==> config.mk <==
export PLATFORM = asap7
export DESIGN_NAME = lane_note_controller
export DESIGN_NICKNAME = d
export VERILOG_FILES = /design/src/rtl/lane_note_controller.sv
export SDC_FILE = /design/constraint.sdc
export NUM_CORES = 1
export LEC_CHECK = 0
export ABC_AREA = 1
export BUFFER_PORTS_ARGS = -buffer_cell BUFx4_ASAP7_75t_R
export CORE_UTILIZATION = 44
export CORNER = TC
export CTS_CLUSTER_DIAMETER = 5
export DETAILED_ROUTE_END_ITERATION = 12
export HOLD_SLACK_MARGIN = 5.0
export PLACE_DENSITY_LB_ADDON = 0.12
export REMOVE_ABC_BUFFERS = 1
export SLEW_MARGIN = 20
export SYNTH_ARGS = -nofsm -noshare
export SYNTH_HDL_FRONTEND = slang
export SYNTH_SLANG_ARGS = --single-unit
==> constraint.sdc <==
# times in ps, capacitances in fF
create_clock -name clk -period 1415 [get_ports clk]
set_input_delay 0 -clock clk [delete_from_list [all_inputs] [get_ports clk]]
set_output_delay 0 -clock clk [all_outputs]
set_load 5 [all_outputs]
==> src/rtl/lane_note_controller.sv <==
// lane_note_controller
//
// Frame-synchronous gameplay controller for the lane display. Notes are
// spawned from an external asynchronous pattern ROM, scrolled down SPEED rows
// on every frame update and judged against the player's lane buttons inside
// the hit window [HIT_TOP, HIT_BOTTOM]. A note whose row passes MISS_ROW is
// retired as a miss.
//
// Optional feature (compile-time macro): MISS_PENALTY_EN
//   defined   : a button rising edge on a lane with no note inside the hit
//               window counts as a miss (note state is left alone)
//   undefined : such presses are ignored
//
// Ports
//   clk           in   pixel clock
//   rst_n         in   asynchronous active-low reset
//   frame_start   in   one-cycle pulse per video frame
//   start         in   level, begins a song from IDLE or DONE
//   btn           in   [NUM_LANES] debounced lane buttons, active high
//   pattern_data  in   [NUM_LANES] spawn mask at pattern_addr (same cycle)
//   pattern_addr  out  [ADDR_W] current pattern step
//   note_active   out  [NUM_LANES] lane holds a note
//   note_row      out  [10*NUM_LANES] note top rows, lane i at [10i+9:10i]
//   lane_flash    out  [NUM_LANES] hit flash flags
//   score         out  [16] hit count, saturating
//   misses        out  [16] miss count, saturating
//   done          out  song complete
//
// state | meaning
// ------+----------------------------------------------------------------
// IDLE  | after reset, waiting for start
// PLAY  | song running: frame updates move notes and spawn from pattern ROM
// DRAIN | pattern exhausted, remaining notes scroll out or get hit
// DONE  | all notes gone, done=1, waiting for start to replay

module lane_note_controller #(
    parameter int NUM_LANES    = 4,
    parameter int SPEED        = 4,
    parameter int HIT_TOP      = 400,
    parameter int HIT_BOTTOM   = 440,
    parameter int MISS_ROW     = 460,
    parameter int STEP_FRAMES  = 8,
    parameter int PATTERN_LEN  = 64,
    parameter int ADDR_W       = 8,
    parameter int FLASH_FRAMES = 6
) (
    input  logic                    clk,
    input  logic                    rst_n,
    input  logic                    frame_start,
    input  logic                    start,
    input  logic [NUM_LANES-1:0]    btn,
    input  logic [NUM_LANES-1:0]    pattern_data,
    output logic [ADDR_W-1:0]       pattern_addr,
    output logic [NUM_LANES-1:0]    note_active,
    output logic [10*NUM_LANES-1:0] note_row,
    output logic [NUM_LANES-1:0]    lane_flash,
    output logic [15:0]             score,
    output logic [15:0]             misses,
    output logic                    done
);

    localparam int SW = (STEP_FRAMES > 1) ? $clog2(STEP_FRAMES) : 1;
    localparam int FW = $clog2(FLASH_FRAMES + 1);

    typedef enum logic [1:0] {
        IDLE  = 2'd0,
        PLAY  = 2'd1,
        DRAIN = 2'd2,
        DONE  = 2'd3
    } state_t;

    state_t                           state_q, state_d;
    logic [ADDR_W-1:0]                addr_q, addr_d;
    logic [SW-1:0]                    step_q, step_d;
    logic [NUM_LANES-1:0]             active_q, active_d;
    logic [NUM_LANES-1:0][10:0]       row_q, row_d;
    logic [NUM_LANES-1:0]             flash_q, flash_d;
    logic [NUM_LANES-1:0][FW-1:0]     fcnt_q, fcnt_d;
    logic [15:0]                      score_q, score_d;
    logic [15:0]                      misses_q, misses_d;
    logic                             done_q, done_d;
    logic [NUM_LANES-1:0]             btn_prev_q;

    logic [NUM_LANES-1:0]             btn_rise;
    logic [7:0]                       hit_cnt;
    logic [7:0]                       miss_cnt;
    logic [10:0]                      moved;
    logic [16:0]                      score_sum;
    logic [16:0]                      miss_sum;

    assign btn_rise = btn & ~btn_prev_q;

    always_comb begin
        state_d   = state_q;
        addr_d    = addr_q;
        step_d    = step_q;
        active_d  = active_q;
        row_d     = row_q;
        flash_d   = flash_q;
        fcnt_d    = fcnt_q;
        hit_cnt   = '0;
        miss_cnt  = '0;
        moved     = '0;
        score_sum = {1'b0, score_q};
        miss_sum  = {1'b0, misses_q};
        score_d   = score_q;
        misses_d  = misses_q;

        case (state_q)
            IDLE, DONE: begin
                if (start) begin
                    state_d  = PLAY;
                    addr_d   = '0;
                    step_d   = '0;
                    active_d = '0;
                    row_d    = '0;
                    flash_d  = '0;
                    fcnt_d   = '0;
                    score_d  = '0;
                    misses_d = '0;
                end
            end

            PLAY, DRAIN: begin
                for (int i = 0; i < NUM_LANES; i++) begin
                    // A hit is judged on the pre-update row and takes priority
                    // over the frame move, so a hit note never moves or misses.
                    if (btn_rise[i] && active_q[i] &&
                        row_q[i] >= 11'(HIT_TOP) && row_q[i] <= 11'(HIT_BOTTOM)) begin
                        active_d[i] = 1'b0;
                        flash_d[i]  = 1'b1;
                        fcnt_d[i]   = FW'(FLASH_FRAMES);
                        hit_cnt     = hit_cnt + 8'd1;
                    end else begin
`ifdef MISS_PENALTY_EN
                        if (btn_rise[i]) begin
                            miss_cnt = miss_cnt + 8'd1;
                        end
`endif
                        if (frame_start) begin
                            if (active_q[i]) begin
                                moved = row_q[i] + 11'(SPEED);
                                if (moved > 11'(MISS_ROW)) begin
                                    active_d[i] = 1'b0;
                                    miss_cnt    = miss_cnt + 8'd1;
                                end else begin
                                    row_d[i] = moved;
                                end
                            end
                            if (flash_q[i]) begin
                                fcnt_d[i] = fcnt_q[i] - FW'(1);
                                if (fcnt_q[i] <= FW'(1)) begin
                                    flash_d[i] = 1'b0;
                                end
                            end
                        end
                    end
                end

                if (frame_start) begin
                    if (state_q == PLAY) begin
                        if (step_q == '0) begin
                            // Spawn only into lanes still empty after the move;
                            // a spawn onto an occupied lane is dropped.
                            for (int i = 0; i < NUM_LANES; i++) begin
                                if (pattern_data[i] && !active_d[i]) begin
                                    active_d[i] = 1'b1;
                                    row_d[i]    = '0;
                                end
                            end
                            addr_d = addr_q + ADDR_W'(1);
                            if (addr_q == ADDR_W'(PATTERN_LEN - 1)) begin
                                state_d = DRAIN;
                            end
                        end
                        step_d = (step_q == SW'(STEP_FRAMES - 1)) ? '0 : step_q + SW'(1);
                    end else if (active_d == '0) begin
                        state_d = DONE;
                    end
                end

                score_sum = {1'b0, score_q} + {9'd0, hit_cnt};
                miss_sum  = {1'b0, misses_q} + {9'd0, miss_cnt};
                score_d   = score_sum[16] ? 16'hFFFF : score_sum[15:0];
                misses_d  = miss_sum[16] ? 16'hFFFF : miss_sum[15:0];
            end

            default: state_d = IDLE;
        endcase

        done_d = (state_d == DONE);
    end

    always_ff @(posedge clk or negedge rst_n) begin
        if (!rst_n) begin
            state_q    <= IDLE;
            addr_q     <= '0;
            step_q     <= '0;
            active_q   <= '0;
            row_q      <= '0;
            flash_q    <= '0;
            fcnt_q     <= '0;
            score_q    <= '0;
            misses_q   <= '0;
            done_q     <= 1'b0;
            btn_prev_q <= '0;
        end else begin
            state_q    <= state_d;
            addr_q     <= addr_d;
            step_q     <= step_d;
            active_q   <= active_d;
            row_q      <= row_d;
            flash_q    <= flash_d;
            fcnt_q     <= fcnt_d;
            score_q    <= score_d;
            misses_q   <= misses_d;
            done_q     <= done_d;
            btn_prev_q <= btn;
        end
    end

    // Live notes never exceed MISS_ROW, so the low 10 bits carry the full row.
    always_comb begin
        note_row = '0;
        for (int i = 0; i < NUM_LANES; i++) begin
            note_row[10*i +: 10] = row_q[i][9:0];
        end
    end

    assign pattern_addr = addr_q;
    assign note_active  = active_q;
    assign lane_flash   = flash_q;
    assign score        = score_q;
    assign misses       = misses_q;
    assign done         = done_q;

endmodule

==> results.md, run 1 <==
- Status: finished, final reports clean
- Worst path required time: 1464 ps
- H-tree depth reported by CTS: 3
- Antenna fix cells: 0
- Share of synthesized area occupied by flip-flops and latches: 37.7%
- Class of the tightest hold or removal check: in2reg
- Setup repair after global routing missed its margin: no
- Number of instances in the synthesized netlist: 854
- Distinct cell type count of the synthesized netlist: 44
- Share of the clock period used by the worst path: 44.0%
- Sum Neg Setup Slack: 0 ps
- Hold_sp: pattern_data[1]
- Total standard cell area after synthesis: 106 µm²
- Grt total ovfl: 0
- Worst Setup Path Type: reg2reg
- Transition time of the tightest slew-check pin: 197 ps
- Number of max-slew violations in the final report: 0
- Number of nets in the final layout: 1072
- Via density per instance: 6.53
- Endpoints failing setup: 0
- Placed Instances: 1118
- Maximum single-stage delay on the critical path: 81 ps
- Height of the die: 17.6 µm
- Most used DFF post-synth: DFFASRHQNx1_ASAP7_75t_R
- Mean cell area of the mapped netlist: 0.125 µm²
- Top achievable clock speed: 1.61 GHz
- Maximum fanout along the worst path: 8
- Site Rows: 57
- Total power per unit cell area: 2380 nW/µm²
- Insertion delay to the later sink of the worst-skew pair: 70 ps
- Clk Tree Root Cell: BUFx4_ASAP7_75t_R
- Vias: 7661
- Count of TritonRoute iterations in the first routing pass: 3
- Number of top-level design ports: 101
- Share of post-route cells with drive strength above 1: 27.3%
- Fraction of registers with async set or reset after synthesis: 100%
- Routed WL: 2130 µm
- Startpoint type of the worst setup path: flip-flop
- Ordered list of cells on the worst path: INVx3 -> NAND2x2 -> NOR3x2 -> INVx1 -> AND5x1 -> NAND2x1 -> FAx1 -> XOR2x2 -> AND2x2 -> FAx1 -> FAx1 -> AND3x1 -> AND3x1 -> AOI21x1 -> AO21x1 -> AO21x1 -> OAI21x1
- Depth of the worst register-to-register path: 17
- Largest net degree at the start of global routing: 58
- Total of max-cap violations: 0
- Hold depth: 6
- Leakage power of the design: 102 nW
- Reg2reg start: note_row[22]
- Total GRT Usage: 8.64%
- First-pass GRT wire length: 3480 µm
- Final Hold Violating Endpoints: 0
- Final worst clock skew: 6.17 ps
- Clock-pin slew reported for the worst setup and hold paths after clock tree synthesis: 34 ps
- DRT antenna net count: 0
- Register-to-Register Setup Slack: 793 ps
- Die Wd: 17.6 µm
- CTS Buf Count: 9
- Layout overhead on the synthesized area: 17.7%
- Final HPWL from detailed placement: 1570 µm
- Endpoint class of the critical path: flip-flop
- RD Place Congestion: 0.548
- Synthesis Warnings: 1
- Number of fillers in the final layout: 1412
- Most frequent cells in the layout: INVx1_ASAP7_75t_R, DFFASRHQNx1_ASAP7_75t_R, TIEHIx1_ASAP7_75t_R
- Final Critical Period: 622 ps
- CP Data Arrival Time: 671 ps
- Routed len/inst: 1.81 µm
- DRC errors left: 0
- Starting density of the core: 44.6%
- TritonCTS clock tree: done
- Clock tree sinks: 106
- Hold Crit Endpoint: note_active[1]
- Via count of the first global-routing pass: 7087
- Slowest cell on crit path: FAx1_ASAP7_75t_R
- Most common library cell in the layout ignoring fill and taps: INVx1_ASAP7_75t_R
- Worst r2r dst: score[14]
- Worst voltage drop across the vdd grid: 0.897 mV
- Die outline area: 308 µm²
- Synthesized flop and latch total: 106
- CP most frequent cell: FAx1_ASAP7_75t_R
- Core area: 239 µm²
- Worst relative slew slack: 38.3%
- First DRT Iteration DRCs: 132
- Final cell count without fillers: 1174
- Maximum number of buffers from clock root to sink: 2
- Port Buf Inserts: 92
## metal layers
metal  track usage [%]  vias to the layer above  routed length (µm)
M1                   -                     2987                   -
M2                21.2                     4284                 889
M3                16.9                      334                1030
M4                2.39                       56                 165
M5                1.82                        0                  50
M6                   0                        0                   0
M7                   0                        -                   0
## synth_stat cells, drive strengths merged (5+ instances only)
cell type  instances  area share [%]
OAI21             40             4.4
FA                 5            0.96
INV              167             7.2
AO32              16             1.8
AND2              44             3.6
OA21              27             2.6
OR2                5            0.44
DFFASRHQN        106              38
AO21              61             5.0
AND3              49             4.0
OR3               16             1.3
NAND2             82             7.1
OA211             11             1.2
XOR2              15             2.3
OAI22              9             1.2
AND4               7            0.67
NOR2              71             6.2
XNOR2              5            0.77
BUF               58             4.1
NAND3              9             1.4
NOR3               7             1.2
AOI21             25             2.7
## how the worst max path moves through the flow
| stage | startpoint | endpoint | slack, ps | cells past startpoint |
|---|---|---|---|---|
| 6_report | note_row[22] | score[14] | 793 | 17 |
| 4_1_cts | note_row[22] | score[14] | 791 | 17 |
| 3_3_place_gp | note_row[22] | score[14] | 803 | 17 |
| 3_5_place_dp | note_row[22] | score[14] | 795 | 17 |
| 2_1_floorplan | state_q[0] | note_row[16] | 795 | 9 |
| 5_1_grt | note_row[22] | score[14] | 762 | 17 |
## final cells by class
type / count / area (µm²) / share of cell area, %
clock buffers: 11 / 1.20 / 0.954
clock inverters: 5 / 0.948 / 0.756
inverters: 167 / 7.70 / 6.14
multi-input cells: 521 / 54.2 / 43.3
flip-flops and latches: 106 / 40.2 / 32.1
well taps: 114 / 3.32 / 2.65
tie cells: 114 / 4.99 / 3.98
repair buffers: 136 / 12.8 / 10.2
## sequential cells by signal, summed over array words and instances (netlist names)
register and flops:
state_q 2, row_q 4, btn_prev_q 4, note_row 32, lane_flash 4, score 16
fcnt_q 12, note_active 4, pattern_addr 8, done 1, misses 16, step_q 3
## logic make-up (layout without fill, tap and decap cells)
logic type | after synthesis | in the layout | share of synthesized area (%)
adder cells (fa/ha/maj) | 5 | 5 | 0.959
buffers and inverters | 225 | 319 | 11.3
flip-flops | 106 | 106 | 37.7
XOR/XNOR | 20 | 20 | 3.04
AND/OR/NAND/NOR | 297 | 297 | 26.5
other | 2 | 114 | 0.0822
AO/OA/AOI/OAI | 199 | 199 | 20.4
## repair_timing
item	CTS	global route
hold buffers	39	1
setup endpoints to repair	0	0
setup buffers	0	0
endpoints found under the hold margin	72	4
## through the flow
stage / hold slack (ps) / area [µm²] / setup WS (ps) / power [mW] / util, %
finish: 9.48 / 125 / 793 / 0.298 / 52.5
floorplan: -21.2 / 107 / 795 / 0.213 / -
detailed placement: 13.4 / 120 / 795 / 0.245 / 50.4
global placement: 13.7 / 120 / 803 / 0.245 / 50.4
CTS: 5.19 / 125 / 791 / 0.299 / 52.5
global route: 6.29 / 125 / 762 / 0.311 / 52.5
## report_power, final
part	internal, mW	switching (mW)
Clock	0.0176	0.0330
Sequential	0.0762	0.0146
Combinational	0.0632	0.0932
## worst max-delay path: cells and delay by family (launching register included)
kind / cells / cell delay [ps]
compound gates: 4 / 66
fa+ha+maj: 3 / 144
simple gates: 7 / 222
xor+xnor: 1 / 51
flops: 1 / 74
buf+inv: 2 / 39
Power figures use the tool's default switching activity.
==> inputs of run 2 (changes only) <==
==> constraint.sdc (replaced) <==
# times in ps, capacitances in fF
create_clock -name clk -period 570 [get_ports clk]
set_input_delay 0 -clock clk [delete_from_list [all_inputs] [get_ports clk]]
set_output_delay 0 -clock clk [all_outputs]
set_load 5 [all_outputs]
==> run 2 against run 1 <==
  * Via count is 2.6% higher
  * Combinational power rose to 2.6 times the previous value
  * Register-to-register slack worse by 780 ps
  * Cell area increased by 2.5%
  * Wire length grew 0.56%
  * Maximum frequency grew 12%
  * Die area unchanged
  * Sequential share of layout area is 0.79 points lower
  * Setup slack got worse by 780 ps
  * Total power increased by 150%
  * Global-route usage rose by 0.11 points
  * Non-clock buffer count increased by 36
  * Critical path type unchanged
  * Largest cell class unchanged
==> results.md, run 2 (same netlist as run 1, synthesis figures left out) <==
- Routed WL: 2140 µm (+0.56%)
- H-tree depth reported by CTS: 3 (unchanged)
- Total GRT Usage: 8.75% (+0.11 points)
- Clock tree sinks: 106 (unchanged)
- Count of TritonRoute iterations in the first routing pass: 4 (+1)
- Worst Setup Path Type: reg2reg
- Insertion delay to the later sink of the worst-skew pair: 70 ps (about the same)
- Antenna fix cells: 0 (unchanged)
- Cell internal power dissipation: 0.391 mW (+150%)
- Via count of the first global-routing pass: 7316 (+3.2%)
- Top achievable clock speed: 1.80 GHz (+12%)
- Height of the die: 17.6 µm (unchanged)
- Vias: 7864 (+2.6%)
- Most frequent cells in the layout: INVx1_ASAP7_75t_R, DFFASRHQNx1_ASAP7_75t_R, TIEHIx1_ASAP7_75t_R
- Final cell count without fillers: 1210 (+3.1%)
- DRT antenna net count: 0 (unchanged)
- Die outline area: 308 µm² (unchanged)
- Setup repair after global routing missed its margin: yes
- Routed len/inst: 1.77 µm (-2.4%)
- Final HPWL from detailed placement: 1620 µm (+3.4%)
- M4 Routed Length: 170 µm (+3.0%)
- Proportion of power drawn by combinational gates: 53.7% (+1.2 points)
- Share of post-route cells with drive strength above 1: 30.1% (+2.8 points)
- CP Data Arrival Time: 606 ps (-65 ps)
- Number of fillers in the final layout: 1390 (-1.6%)
- Transition time of the tightest slew-check pin: 167 ps (-30.0 ps)
- Number of nets in the final layout: 1108 (+3.4%)
- Worst path required time: 620 ps (-844 ps)
- Starting density of the core: 44.6% (unchanged)
- First-pass GRT wire length: 3510 µm (+0.95%)
- Largest net degree at the start of global routing: 57 (-1.7%)
- Core utilization of the finished layout: 53.8% (+1.3 points)
- Number of top-level design ports: 101 (unchanged)
- Number of max-slew violations in the final report: 0 (unchanged)
- Endpoints failing setup: 0 (unchanged)
- Area post-placement: 123 µm² (+2.2%)
- Status: finished, final reports clean
- First DRT Iteration DRCs: 154 (+17%)
- CTS Buf Count: 9 (unchanged)
- Worst hold slack after final layout: 8.35 ps (-1.13 ps)
- Worst voltage drop across the vdd grid: 2.21 mV (+150%)
- Share of the clock period used by the worst path: 97.6% (+54 points)
- Area of the multi-input gates: 54.2 µm² (about the same)
- Placed Instances: 1148 (+2.7%)
- Net switching power figure: 0.353 mW (+150%)
- Worst relative slew slack: 47.7% (+9.4 points)
- Core area: 239 µm² (unchanged)
- Switching Fraction: 47.4% (+0.19 points)
- Clock-pin slew reported for the worst setup and hold paths after clock tree synthesis: 34 ps (about the same)
- Port Buf Inserts: 92 (unchanged)
- Startpoint type of the worst setup path: flip-flop
- Total power: 0.745 mW (+150%)
- RD Place Congestion: 0.551 (+0.51%)
- Final instance area: 128 µm² (+2.5%)
- Most common library cell in the layout ignoring fill and taps: INVx1_ASAP7_75t_R
- Clk Tree Root Cell: BUFx4_ASAP7_75t_R
- Max reg flops: 32 (unchanged)
- Sequential cell fraction of total power: 30.1% (-0.4 points)
- Endpoint class of the critical path: flip-flop
- DRC errors left: 0 (unchanged)
- Via density per instance: 6.50 (-0.40%)
- Final Hold Violating Endpoints: 0 (unchanged)
- Maximum number of buffers from clock root to sink: 2 (unchanged)
- Leakage power of the design: 109 nW (+6.6%)
- M2 Routed Length: 870 µm (-2.1%)
- Grt total ovfl: 0 (unchanged)
- Layout overhead on the synthesized area: 20.6%
- Area occupied by registers: 40.2 µm² (unchanged)
- Total power per unit cell area: 5800 nW/µm² (+140%)
- Final Critical Period: 556 ps (-65.8 ps)
- Final worst clock skew: 6.19 ps (+0.0118 ps)
- Site Rows: 57 (unchanged)
- Total of max-cap violations: 0 (unchanged)
- Maximum fanout along the worst path: 4 (-4)
- Clk network pwr share: 16.3% (-0.7 points)
- Class of the tightest hold or removal check: in2async
- TritonCTS clock tree: done
- Routed length on M3: 1050 µm (+2.1%)
- Die Wd: 17.6 µm (unchanged)
-- run 2: power groups by stage --
stage	Sequential (mW)	Clock [mW]	Combinational, mW
finish	0.224	0.121	0.400
global route	0.226	0.130	0.422
CTS	0.224	0.125	0.402
detailed placement	0.229	0	0.390
global placement	0.229	0	0.389
floorplan	0.227	0	0.303
-- run 2: area by class of cell --
class	count	share of cell area, %
Sequential cell	106	31.3
Timing Repair Buffer	172	12.4
Inverter	167	6.04
Multi-Input combinational cell	521	42.2
Tap cell	114	2.59
Tie cell	114	3.88
Clock buffer	9	0.715
Clock inverter	7	0.920
-- run 2: through the flow --
step	worst slack [ps]	TNS, ps
5_1_grt	-5.93	-6.25
4_1_cts	0.522	0
3_5_place_dp	2.92	0
3_3_place_gp	9.90	0
2_1_floorplan	-49.9	-221
6_report	13.6	0
-- run 2: path summary, 6_finish.rpt --
path	start	to	slack (ps)	cells past startpoint
setup reg to reg	note_row[23]	score[14]	14	17
max in group asynchronous	rst_n	score[4]	508	5
setup / recovery	note_row[23]	score[14]	14	17
hold / removal	rst_n	note_row[19]	8	6
hold reg to reg	score[1]	score[1]	55	1
min in group clk	pattern_data[1]	note_active[1]	9	6
-- run 2: timing repair --
item                                    CTS  global route
pin swaps                                 1             7
hold buffers                             42             0
endpoints found under the setup margin    1            12
endpoints found under the hold margin    73             0
setup buffers                             0             4
-- run 2: critical path, stage by stage (launching register included) --
cell                     delay (ps)
DFFASRHQNx1_ASAP7_75t_R          72
INVx3_ASAP7_75t_R                14
NAND2x2_ASAP7_75t_R              18
NOR3x2_ASAP7_75t_R               15
INVx2_ASAP7_75t_R                11
AND5x1_ASAP7_75t_R               40
NAND2x1_ASAP7_75t_R              19
FAx1_ASAP7_75t_R                 73
NAND2x1_ASAP7_75t_R              40
XNOR2x2_ASAP7_75t_R              34
FAx1_ASAP7_75t_R                 28
FAx1_ASAP7_75t_R                 32
AND3x2_ASAP7_75t_R               38
AND3x1_ASAP7_75t_R               34
AOI21x1_ASAP7_75t_R              12
AO21x1_ASAP7_75t_R               23
AO21x1_ASAP7_75t_R               22
OAI21x1_ASAP7_75t_R               9
-- run 2: layer usage --
metal / vias up / share of wire [%] / GRT usage (%)
M1: 3058 / - / -
M6: 0 / 0 / 0
M5: 0 / 2.5 / 1.94
M2: 4378 / 41 / 20.9
M3: 365 / 49 / 17.5
M7: - / 0 / 0
M4: 63 / 7.9 / 2.41
==> inputs of run 3 (changes only) <==
--- a/config.mk
+++ b/config.mk
@@ -14,6 +14,7 @@
 export HOLD_SLACK_MARGIN = 5.0
 export PLACE_DENSITY_LB_ADDON = 0.12
 export REMOVE_ABC_BUFFERS = 1
+export SETUP_SLACK_MARGIN = 15.0
 export SLEW_MARGIN = 20
 export SYNTH_ARGS = -nofsm -noshare
 export SYNTH_HDL_FRONTEND = slang
==> run 3 against run 2 <==
  * Via count is the same
  * Maximum frequency grew 2.7%
  * First-iteration DRC count grew 9.1%
  * Clock skew grew 0.080 ps
  * Total power grew 0.49%
==> results.md, run 3 (same netlist as run 1, synthesis figures left out) <==
- Status: finished, final reports clean
- Post-route worst setup slack: 28.4 ps (+14.7 ps)
- TritonCTS clock tree: done
- Clock tree sinks: 106 (unchanged)
- DRC errors left: 0 (unchanged)
- First DRT Iteration DRCs: 168 (+9.1%)
- Number of max-slew violations in the final report: 0 (unchanged)
- Leakage power of the design: 110 nW (+0.61%)
- Clock-pin slew reported for the worst setup and hold paths after clock tree synthesis: 34 ps (about the same)
- Die Wd: 17.6 µm (unchanged)
- Via count of the first global-routing pass: 7342 (+0.36%)
- Number of fillers in the final layout: 1384 (-0.43%)
- Reg2reg start: note_row[22]
- Height of the die: 17.6 µm (unchanged)
- Site Rows: 57 (unchanged)
- Worst path required time: 620 ps (about the same)
- Final worst clock skew: 6.27 ps (+0.0803 ps)
- DRT antenna net count: 0 (unchanged)
- Grt total ovfl: 0 (unchanged)
- Clk network pwr share: 16.2% (about the same)
- Endpoints failing setup: 0 (unchanged)
- Area occupied by registers: 40.2 µm² (unchanged)
- Maximum number of buffers from clock root to sink: 2 (unchanged)
- Port Buf Inserts: 92 (unchanged)
- Endpoint class of the critical path: flip-flop
- Startpoint type of the worst setup path: flip-flop
- Proportion of power drawn by combinational gates: 53.9% (+0.2 points)
- CTS Buf Count: 9 (unchanged)
- Most common library cell in the layout ignoring fill and taps: INVx1_ASAP7_75t_R
- Share of the clock period used by the worst path: 95.0% (-2.6 points)
- Launching element of the worst setup path: note_row[22]
- Count of TritonRoute iterations in the first routing pass: 3 (-1)
- Number of top-level design ports: 101 (unchanged)
- Routed len/inst: 1.77 µm (-0.20%)
- Worst voltage drop across the vdd grid: 2.22 mV (about the same)
- Maximum fanout along the worst path: 4 (unchanged)
- Minimum setup slack after placement: 2.92 ps (unchanged)
- Die outline area: 308 µm² (unchanged)
- Insertion delay to the later sink of the worst-skew pair: 70 ps (about the same)
- Starting density of the core: 44.6% (unchanged)
- Net switching power figure: 0.354 mW (+0.27%)
- Clk Tree Root Cell: BUFx4_ASAP7_75t_R
- Vias: 7864 (unchanged)
- Max reg flops: 32 (unchanged)
- Most frequent cells in the layout: INVx1_ASAP7_75t_R, DFFASRHQNx1_ASAP7_75t_R, TIEHIx1_ASAP7_75t_R
- Antenna fix cells: 0 (unchanged)
- Sequential cell fraction of total power: 29.9% (-0.2 points)
- Cell internal power dissipation: 0.394 mW (+0.70%)
- Core utilization of the finished layout: 54.0% (+0.18 points)
- H-tree depth reported by CTS: 3 (unchanged)
- Core area: 239 µm² (unchanged)
- Layout overhead on the synthesized area: 21.0%
- Hold_sp: pattern_data[1]
- Number of nets in the final layout: 1111 (+0.27%)
- Setup repair after global routing missed its margin: yes
- Worst Setup Path Type: reg2reg
- Transition time of the tightest slew-check pin: 169 ps (+1.65 ps)
- Final Hold Violating Endpoints: 0 (unchanged)
- Largest net degree at the start of global routing: 57 (unchanged)
- First-pass GRT wire length: 3520 µm (+0.31%)
- Class of the tightest hold or removal check: in2reg
- Total power per unit cell area: 5810 nW/µm² (+0.16%)
- Switching Fraction: 47.3% (-0.11 points)
- Share of post-route cells with drive strength above 1: 30.3% (+0.19 points)
- Area of the multi-input gates: 54.4 µm² (+0.32%)
- Via density per instance: 6.48 (-0.25%)
- Total of max-cap violations: 0 (unchanged)
- Routed WL: 2140 µm (about the same)
- Final HPWL from detailed placement: 1620 µm (unchanged)
- Worst relative slew slack: 47.2% (-0.52 points)
- Total GRT Usage: 8.78% (+0.027 points)
- Top achievable clock speed: 1.85 GHz (+2.7%)
- CP Data Arrival Time: 592 ps (-15 ps)
- Final Critical Period: 542 ps (-14.7 ps)
- RD Place Congestion: 0.551 (unchanged)
run 3: path summary, 6_finish.rpt:
kind / end / slack [ps] / cells after the start
max in group asynchronous: score[13] / 506 / 6
max: score[14] / 28 / 18
min: note_active[1] / 9 / 6
min reg2reg: score[1] / 55 / 1
max reg2reg: score[14] / 28 / 18
min in group asynchronous: note_row[19] / 10 / 6
run 3: area by class of cell:
cell class                      count  share of cell area, %
Multi-Input combinational cell    521                   42.2
Tie cell                          114                   3.87
Inverter                          167                   6.01
Clock buffer                        9                  0.713
Tap cell                          114                   2.58
Clock inverter                      7                  0.916
Sequential cell                   106                   31.2
Timing Repair Buffer              175                   12.5
run 3: routing by layer:
metal | wire, µm | track usage (%)
M6 | 0 | 0
M3 | 1040 | 17.6
M4 | 166 | 2.41
M2 | 880 | 21.0
M7 | 0 | 0
M5 | 52 | 1.94
run 3: critical path, stage by stage, from the launching register on:
cell	delay, ps
DFFASRHQNx1_ASAP7_75t_R	72
INVx3_ASAP7_75t_R	13
NAND2x2_ASAP7_75t_R	18
NOR3x2_ASAP7_75t_R	15
INVx2_ASAP7_75t_R	11
AND5x1_ASAP7_75t_R	40
NAND2x1_ASAP7_75t_R	19
FAx1_ASAP7_75t_R	55
BUFx3_ASAP7_75t_R	26
XOR2x2_ASAP7_75t_R	35
AND2x4_ASAP7_75t_R	21
FAx1_ASAP7_75t_R	29
FAx1_ASAP7_75t_R	33
AND3x2_ASAP7_75t_R	40
AND3x4_ASAP7_75t_R	30
AOI21x1_ASAP7_75t_R	9
AO21x1_ASAP7_75t_R	23
AO21x1_ASAP7_75t_R	22
OAI21x1_ASAP7_75t_R	9
run 3: power by group through the flow:
stage | Sequential (mW) | Combinational (mW) | Clock (mW)
after floorplan | 0.227 | 0.303 | 0
after global placement | 0.229 | 0.389 | 0
after detailed placement | 0.229 | 0.390 | 0
after CTS | 0.224 | 0.403 | 0.125
after global routing | 0.226 | 0.426 | 0.130
final | 0.224 | 0.403 | 0.121
run 3: per-stage QoR:
stage | power [mW] | setup TNS, ps | cell area, µm² | cells | hold slack, ps
3_3_place_gp | 0.618 | 0 | 123 | 1148 | 13.5
2_1_floorplan | 0.530 | -221 | 107 | 908 | -21.2
4_1_cts | 0.753 | 0 | 128 | 1209 | 7.28
3_5_place_dp | 0.619 | 0 | 123 | 1148 | 13.4
6_report | 0.748 | 0 | 129 | 1213 | 9.41
5_1_grt | 0.782 | 0 | 129 | 1213 | 8.65
run 3: timing repair:
| item | CTS | global route |
|---|---|---|
| hold buffers | 42 | 0 |
| gates cloned | 0 | 0 |
| endpoints found under the setup margin | 11 | 11 |
| hold endpoints to repair | 73 | 0 |
| pin swaps | 7 | 7 |
| setup buffers | 3 | 4 |
